$ cat src/rtl/uart_pkg.sv
// uart_pkg: shared state encoding, source IDs and echo byte transform
package uart_pkg;
  localparam int DATA_W = 8;
  typedef enum logic [1:0] {IDLE = 2'd0, LAUNCH = 2'd1, WAIT_BUSY = 2'd2, WAIT_IDLE = 2'd3} state_t;
  typedef enum logic {SRC_FIFO = 1'b0, SRC_MSG = 1'b1} src_t;
  function automatic logic [DATA_W-1:0] echo_xform(input logic [DATA_W-1:0] b);
    return b[DATA_W-1] ? ~b : b;
  endfunction
endpackage

$ cat src/rtl/uart_tx_scheduler_if.sv
// uart_tx_scheduler_if: echo, message, transmitter and status signals of the scheduler
interface uart_tx_scheduler_if #(parameter int DEPTH = 4);
  import uart_pkg::*;
  logic [DATA_W-1:0] rx_data;
  logic rx_status;
  logic msg_valid;
  logic [DATA_W-1:0] msg_data;
  logic msg_ready;
  logic tx_status;
  logic tx_en;
  logic [DATA_W-1:0] tx_data;
  logic [$clog2(DEPTH):0] fifo_count;
  logic overflow;
  logic ovf_clr;
  logic busy;
  modport master (output rx_data, rx_status, msg_valid, msg_data, tx_status, ovf_clr,
                  input msg_ready, tx_en, tx_data, fifo_count, overflow, busy);
  modport slave (input rx_data, rx_status, msg_valid, msg_data, tx_status, ovf_clr,
                 output msg_ready, tx_en, tx_data, fifo_count, overflow, busy);
endinterface

$ cat src/rtl/uart_byte_fifo.sv
// uart_byte_fifo: byte FIFO that accepts a push at full when a pop happens on the same edge
module uart_byte_fifo
  import uart_pkg::*;
#(parameter int DEPTH = 4)
(
  input  logic i_clk,
  input  logic i_rst_n,
  input  logic i_push,
  input  logic i_pop,
  input  logic [DATA_W-1:0] i_din,
  output logic [DATA_W-1:0] o_dout,
  output logic o_full,
  output logic o_empty,
  output logic [$clog2(DEPTH):0] o_count
);
  localparam int AW = $clog2(DEPTH);
  logic [DATA_W-1:0] r_mem [DEPTH];
  logic [AW-1:0] r_wr, r_rd;
  logic [AW:0] r_cnt;
  logic w_pop, w_push;
  assign o_full  = r_cnt == (AW+1)'(DEPTH);
  assign o_empty = r_cnt == '0;
  assign o_count = r_cnt;
  assign o_dout  = r_mem[r_rd];
  assign w_pop   = i_pop && !o_empty;
  assign w_push  = i_push && (!o_full || w_pop);
  // storage needs no reset; pointers define what is valid
  always_ff @(posedge i_clk)
    if (w_push) r_mem[r_wr] <= i_din;
  // pointers wrap naturally at power-of-2 depth; occupancy tracks push/pop
  always_ff @(posedge i_clk or negedge i_rst_n)
    if (!i_rst_n) begin
      r_wr  <= '0;
      r_rd  <= '0;
      r_cnt <= '0;
    end else begin
      if (w_push) r_wr <= r_wr + 1'b1;
      if (w_pop) r_rd <= r_rd + 1'b1;
      r_cnt <= r_cnt + (AW+1)'(w_push) - (AW+1)'(w_pop);
    end
endmodule

$ cat src/rtl/uart_tx_scheduler.sv
// uart_tx_scheduler: round-robin sharing of one UART transmitter between RX echo and a message source
module uart_tx_scheduler
  import uart_pkg::*;
#(
  parameter int DEPTH = 4,
  parameter bit INVERT_MSB = 1'b1,
  parameter int BUSY_TIMEOUT = 15
)
(
  input logic sysclk,
  input logic reset_n,
  uart_tx_scheduler_if.slave bus
);
  localparam int CW = $clog2(BUSY_TIMEOUT + 1) + 1;
  state_t r_state, w_next;
  src_t r_last, w_sel;
  logic [DATA_W-1:0] r_tx_data, w_rx_byte, w_fifo_dout;
  logic [CW-1:0] r_cnt;
  logic r_ovf, w_full, w_empty, w_grant, w_pop, w_drop, w_cnt_done;
  assign w_rx_byte  = INVERT_MSB ? echo_xform(bus.rx_data) : bus.rx_data;
  assign w_sel      = (!w_empty && bus.msg_valid) ? src_t'(~r_last) : (bus.msg_valid ? SRC_MSG : SRC_FIFO);
  assign w_grant    = (r_state == IDLE) && bus.tx_status && (!w_empty || bus.msg_valid);
  assign w_pop      = w_grant && (w_sel == SRC_FIFO);
  assign w_drop     = bus.rx_status && w_full && !w_pop;
  assign w_cnt_done = (r_cnt + CW'(1)) == CW'(BUSY_TIMEOUT);
  assign bus.msg_ready = w_grant && (w_sel == SRC_MSG);
  assign bus.tx_en     = r_state == LAUNCH;
  assign bus.tx_data   = r_tx_data;
  assign bus.overflow  = r_ovf;
  assign bus.busy      = r_state != IDLE;
  uart_byte_fifo #(.DEPTH(DEPTH)) u_fifo (
    .i_clk(sysclk), .i_rst_n(reset_n), .i_push(bus.rx_status), .i_pop(w_pop),
    .i_din(w_rx_byte), .o_dout(w_fifo_dout), .o_full(w_full), .o_empty(w_empty),
    .o_count(bus.fifo_count)
  );
  // state, grant bookkeeping, busy timeout counter and sticky overflow
  always_ff @(posedge sysclk or negedge reset_n)
    if (!reset_n) begin
      r_state   <= IDLE;
      r_last    <= SRC_MSG;
      r_tx_data <= '0;
      r_cnt     <= '0;
      r_ovf     <= 1'b0;
    end else begin
      r_state <= w_next;
      if (w_grant) begin
        r_last    <= w_sel;
        r_tx_data <= (w_sel == SRC_MSG) ? bus.msg_data : w_fifo_dout;
      end
      if (r_state == LAUNCH) r_cnt <= '0;
      else if (r_state == WAIT_BUSY && bus.tx_status) r_cnt <= r_cnt + 1'b1;
      if (w_drop) r_ovf <= 1'b1;
      else if (bus.ovf_clr) r_ovf <= 1'b0;
    end
  // next state; a transmitter that never reports busy is abandoned after the timeout
  always_comb begin
    w_next = r_state;
    case (r_state)
      IDLE:      if (w_grant) w_next = LAUNCH;
      LAUNCH:    w_next = WAIT_BUSY;
      WAIT_BUSY: if (!bus.tx_status || w_cnt_done) w_next = WAIT_IDLE;
      WAIT_IDLE: if (bus.tx_status) w_next = IDLE;
      default:   w_next = IDLE;
    endcase
  end
endmodule

$ cat src/flat_wrapper.sv
// flat-port wrapper written by rule: the top's interface ports become plain ports
module uart_tx_scheduler_flat import uart_pkg::*;
#(
  parameter int DEPTH = 4,
  parameter bit INVERT_MSB = 1'b1,
  parameter int BUSY_TIMEOUT = 15
)
  (sysclk, reset_n, bus_rx_data, bus_rx_status, bus_msg_valid, bus_msg_data, bus_tx_status, bus_ovf_clr, bus_msg_ready, bus_tx_en, bus_tx_data, bus_fifo_count, bus_overflow, bus_busy);
  uart_tx_scheduler_if #(.DEPTH(DEPTH)) bus_i ();
  input logic sysclk;
  input logic reset_n;
  input wire logic [$bits(bus_i.rx_data)-1:0] bus_rx_data;
  input wire logic [$bits(bus_i.rx_status)-1:0] bus_rx_status;
  input wire logic [$bits(bus_i.msg_valid)-1:0] bus_msg_valid;
  input wire logic [$bits(bus_i.msg_data)-1:0] bus_msg_data;
  input wire logic [$bits(bus_i.tx_status)-1:0] bus_tx_status;
  input wire logic [$bits(bus_i.ovf_clr)-1:0] bus_ovf_clr;
  output wire logic [$bits(bus_i.msg_ready)-1:0] bus_msg_ready;
  output wire logic [$bits(bus_i.tx_en)-1:0] bus_tx_en;
  output wire logic [$bits(bus_i.tx_data)-1:0] bus_tx_data;
  output wire logic [$bits(bus_i.fifo_count)-1:0] bus_fifo_count;
  output wire logic [$bits(bus_i.overflow)-1:0] bus_overflow;
  output wire logic [$bits(bus_i.busy)-1:0] bus_busy;
  assign bus_i.rx_data = bus_rx_data;
  assign bus_i.rx_status = bus_rx_status;
  assign bus_i.msg_valid = bus_msg_valid;
  assign bus_i.msg_data = bus_msg_data;
  assign bus_i.tx_status = bus_tx_status;
  assign bus_i.ovf_clr = bus_ovf_clr;
  assign bus_msg_ready = bus_i.msg_ready;
  assign bus_tx_en = bus_i.tx_en;
  assign bus_tx_data = bus_i.tx_data;
  assign bus_fifo_count = bus_i.fifo_count;
  assign bus_overflow = bus_i.overflow;
  assign bus_busy = bus_i.busy;
  uart_tx_scheduler #(.DEPTH(DEPTH), .INVERT_MSB(INVERT_MSB), .BUSY_TIMEOUT(BUSY_TIMEOUT)) u_core (.sysclk(sysclk), .reset_n(reset_n), .bus(bus_i));
endmodule
$ cat config.mk
export PLATFORM = asap7
export DESIGN_NAME = uart_tx_scheduler_flat
export DESIGN_NICKNAME = d
export VERILOG_FILES = /design/src/rtl/uart_pkg.sv /design/src/rtl/uart_tx_scheduler_if.sv /design/src/rtl/uart_byte_fifo.sv /design/src/rtl/uart_tx_scheduler.sv /design/src/flat_wrapper.sv
export SDC_FILE = /design/constraint.sdc
export NUM_CORES = 1
export LEC_CHECK = 0
export BUFFER_PORTS_ARGS = -buffer_cell BUFx2_ASAP7_75t_R
export CAP_MARGIN = 25
export CORE_MARGIN = 1
export CORE_UTILIZATION = 59
export CORNER = TC
export DETAILED_ROUTE_END_ITERATION = 8
export GPL_TIMING_DRIVEN = 1
export HOLD_SLACK_MARGIN = 5.0
export PLACE_DENSITY = 0.79
export SLEW_MARGIN = 20
export SYNTH_ARGS = -nofsm -noshare
export SYNTH_HDL_FRONTEND = slang
export SYNTH_SLANG_ARGS = --single-unit
$ cat constraint.sdc
# times in ps, capacitances in fF
create_clock -name sysclk -period 430 [get_ports sysclk]
set_input_delay 21.5 -clock sysclk [delete_from_list [all_inputs] [get_ports sysclk]]
set_output_delay 21.5 -clock sysclk [all_outputs]
set_load 2 [all_outputs]
==> results list <==
- The critical path runs through a total of 7 cells.
* Final worst-path cycle share: a little over 80%
- The repair_antennas step left the layout with diodes totalling 0.
- Counting every sink on the clock net gives 52.
- Length of routed M4 wiring: just under 60 um
- Synthesis produced a netlist whose cell count is roughly 300.
* Relative max-transition margin: 64.9%
* Maximum clock frequency: approximately 2.8 GHz
- Entering global routing, the biggest net connects 30 pins.
* Post-CTS Setup Bufs: 0
* Cell count after placement: approximately 400
* Number of max-capacitance violations reported: 0
- Of all cell types, the one taking the most synthesized area is DFFASRHQNx1_ASAP7_75t_R.
- Dividing the detail-routed wire length by the instance count gives approximately 1.7 um.
- The final layout contains approximately 410 nets.
* Critical path peak fanout: 21
- VDD sags by at most ~3.8 mV.
- Area after DPL: between 40 and 50 um2
* Global-route wire length before repair: roughly 1.2 mm
* Critical Path Slowest Stage Cell: DFFASRHQNx1_ASAP7_75t_R
- Portion of synthesized cell area occupied by the leading cell type: a little over a fifth
- Deepest clock path buffer count: 2
* Total Negative Setup Slacks: 0 ps
- TritonCTS buffer count: 5
- For this design the top-level I/O count stands at 37.
* Logic depth of the worst register-to-register path: 7
- Skew-Pair Late Insertion Delay: 60 ps
- Dividing total power by cell area gives a power density of 15300 nW/um2.
- Count of H-tree levels built during CTS: 2
- Die area: between 100 and 150 um2
- Counting flops and latches in the post-synthesis netlist gives 52.
- Via count: approximately 2900
- Cell area after layout: ~50 um2
* Critical path's most frequent cell: XNOR2x2_ASAP7_75t_R
* Starting DRC count in detailed routing: 50
* Antenna-violating nets left: 0
* Cts hold-fix bufs: 26
- Total track usage: under 10%
- RSZ-0062 raised after global routing: false
- Number of distinct standard cells referenced by the synthesized netlist: 38
- Floorplan core area: ~68 um2
- The setup path with the least slack is of type reg2reg.
* Startpoint type of the worst setup path: flip-flop
- Post-synthesis to final-layout area growth: 17.0%
- Total power draw: approximately 0.75 mW
- Wire length reported by the detailed router: 751 um
- CP peak stage delay: between 100 and 150 ps
- The run finished with clean final reports.
- For this run, design rule violations remaining after detail routing come to 0.
- The kind of cell with the highest combined delay along the critical path is simple AND/OR/NAND/NOR gates.
- On the final layout, the worst hold slack is 6.48 ps.
* Average cell area after synthesis: about 0.14 um2
- The die is 10.4 um tall.
- Count of placed standard cells in the final layout, fillers left out: 443
- Detailed placement HPWL: between 500 and 600 um
- Clock edge transition at the registers on the reported setup and hold paths: ~50 ps
* Setup Viol. Count Final: 0
* Leakage power of the design: 34.9 nW
- After synthesis, the share of flip-flops with an asynchronous set or reset is a little under half.
* Overall die width: between 10 and 15 um
- Leftover overflow at the end of global routing: 0
* Cells resized by post-CTS repair: 0
* Crit end category: flip-flop
- Crit path arrival time: between 400 and 500 ps
* Most instantiated flip-flop cell in the synthesis netlist: DFFHQNx1_ASAP7_75t_R
- Total routed wire length on the M2 layer: between 300 and 400 um
* Critical path data required time: around 480 ps
- Using the TritonRoute via totals, the vias-per-cell ratio works out to between 6 and 7.
- Final Wtd Congestion: between 0.5 and 0.6
* Critical Path, Cell by Cell: AND3x4 > NAND3x2 > AO32x1 > NAND2x1 > FAx1 > XNOR2x2 > XNOR2x2
- After floorplanning, the core was divided into 30 placement rows.
- Slew at the pin closest to its max-slew limit: around 110 ps
* Largest clock skew in the final design: between 7 and 8 ps
- Detailed-routed wire length on M3: around 370 um
- Fraction of final layout cells sized beyond drive strength 1: a little under two fifths
- Cell area after synthesis: approximately 42 um2
- Ranked by total cell area, the synthesized netlist is headed by DFFASRHQNx1_ASAP7_75t_R 22%, DFFHQNx1_ASAP7_75t_R 20%, AOI21x1_ASAP7_75t_R 7.8%.
- Subtracting the final worst setup slack from the clock period gives about 360 ps.
* Initial standard-cell utilization of the core: between 60% and 70%
- Slew Viols, Final: 0
* Number of stages on the worst hold path: 4
* Fin. Hold Viols: 0
- During placement, the flow inserted port buffers numbering 36.
- In this run the clock root is driven by a BUFx2_ASAP7_75t_R.
* Detailed-routing iteration count for the pre-antenna-repair pass: 4
* CP bufs+invs: 0
* Number of global-route vias before repair: ~2600
* Warnings from Yosys: 1
- Sequential elements use between 40% and 50% of the synthesized area.
* CTS tree: done
* Path category of the worst min-delay check: in2reg
[cell usage after synthesis, types with 5 or more instances]
library cell,number
INVx1_ASAP7_75t_R,41
OR3x1_ASAP7_75t_R,5
OA21x2_ASAP7_75t_R,17
AO221x1_ASAP7_75t_R,7
NAND2x1_ASAP7_75t_R,24
AND2x2_ASAP7_75t_R,12
OA211x2_ASAP7_75t_R,14
DFFASRHQNx1_ASAP7_75t_R,24
XNOR2x2_ASAP7_75t_R,12
NOR2x1_ASAP7_75t_R,10
DFFHQNx1_ASAP7_75t_R,28
AO21x1_ASAP7_75t_R,7
AND3x1_ASAP7_75t_R,28
AOI21x1_ASAP7_75t_R,28
BUFx2_ASAP7_75t_R,6
[sequential cells by signal (all words and copies together), names as in the netlist]
register and cells:
u_core.u_fifo.r_mem 28, u_core.bus.tx_data 8, u_core.r_cnt 5, u_core.u_fifo.o_count 3, u_core.r_state 2, u_core.u_fifo.r_rd 2, u_core.u_fifo.r_wr 2, u_core.bus.overflow 1
u_core.r_last 1
[where the power goes]
part	internal, mW	switching (mW)
clock	0.0370	0.0475
combinational	0.174	0.171
sequential	0.250	0.0680
[path summary, 6_finish.rpt]
| path | startpoint | endpoint | slack, ps |
|---|---|---|---|
| worst max-delay path | u_core.r_state[1] | u_core.u_fifo.o_count[2] | 73 |
| worst min-delay path | bus_rx_data[0] | u_core.u_fifo.r_mem[3][0] | 6 |
| worst max register to register | u_core.r_state[1] | u_core.u_fifo.o_count[2] | 73 |
| worst min register to register | u_core.u_fifo.r_mem[1][0] | u_core.u_fifo.r_mem[1][0] | 52 |
| max in group asynchronous | reset_n | u_core.r_last | 353 |
| min in group asynchronous | reset_n | u_core.bus.overflow | 11 |
[logic make-up (layout without fill, tap and decap cells)]
group	after synthesis	in the layout	share of synthesized area, %
simple gates	96	96	21.9
compound gates	83	83	23.6
buf+inv	55	114	7.57
flops	52	52	41.3
xor+xnor	13	13	4.99
fa+ha+maj	1	1	0.489
other cells	1	24	0.105
[tightest hold or removal path, delay by kind of cell]
family,cells,cell delay [ps]
xor gates and xnor gates,1,27
buffers and inverters,2,30
AOI/OAI and AO/OA,1,11
[cells in the final DEF (no fill, tap or decap), drive strengths merged, types with 5 or more instances in the layout]
cell | synthesis | final
AND2 | 12 | 12
XNOR2 | 12 | 12
AND3 | 29 | 29
TIEHI | 1 | 24
OA21 | 17 | 17
BUF | 14 | 71
NAND2 | 25 | 25
OA211 | 14 | 14
AO21 | 7 | 7
INV | 41 | 43
DFFASRHQN | 24 | 24
NOR2 | 11 | 11
OR3 | 5 | 5
AOI21 | 28 | 28
AO221 | 7 | 7
DFFHQN | 28 | 28
[area by class of cell]
class	instances	area, um2
Multi-Input combinational cell	193	21.3
Tap cell	60	1.75
Timing Repair Buffer	65	4.75
Clock inverter	2	0.146
Clock buffer	6	0.802
Fill cell	376	18.9
Sequential cell	52	17.3
Tie cell	24	1.05
Inverter	41	1.79
[stage by stage]
stage / util (%) / setup slack [ps]
after floorplan: - / 110
after global placement: 67.7 / 87.2
after detailed placement: 67.7 / 80.7
after CTS: 71.8 / 74.4
after global routing: 72.1 / 65.5
final: 72.1 / 73.3
[routing by layer]
layer,share of wire [%],GRT usage [%],vias to the layer above
M2,40,21.1,1616
M6,0,0,0
M7,0,0,-
M5,2.7,2.31,0
M3,49,16.9,149
M1,-,-,1158
M4,7.7,2.07,20
Note: power is estimated with default switching activity, not from simulation.
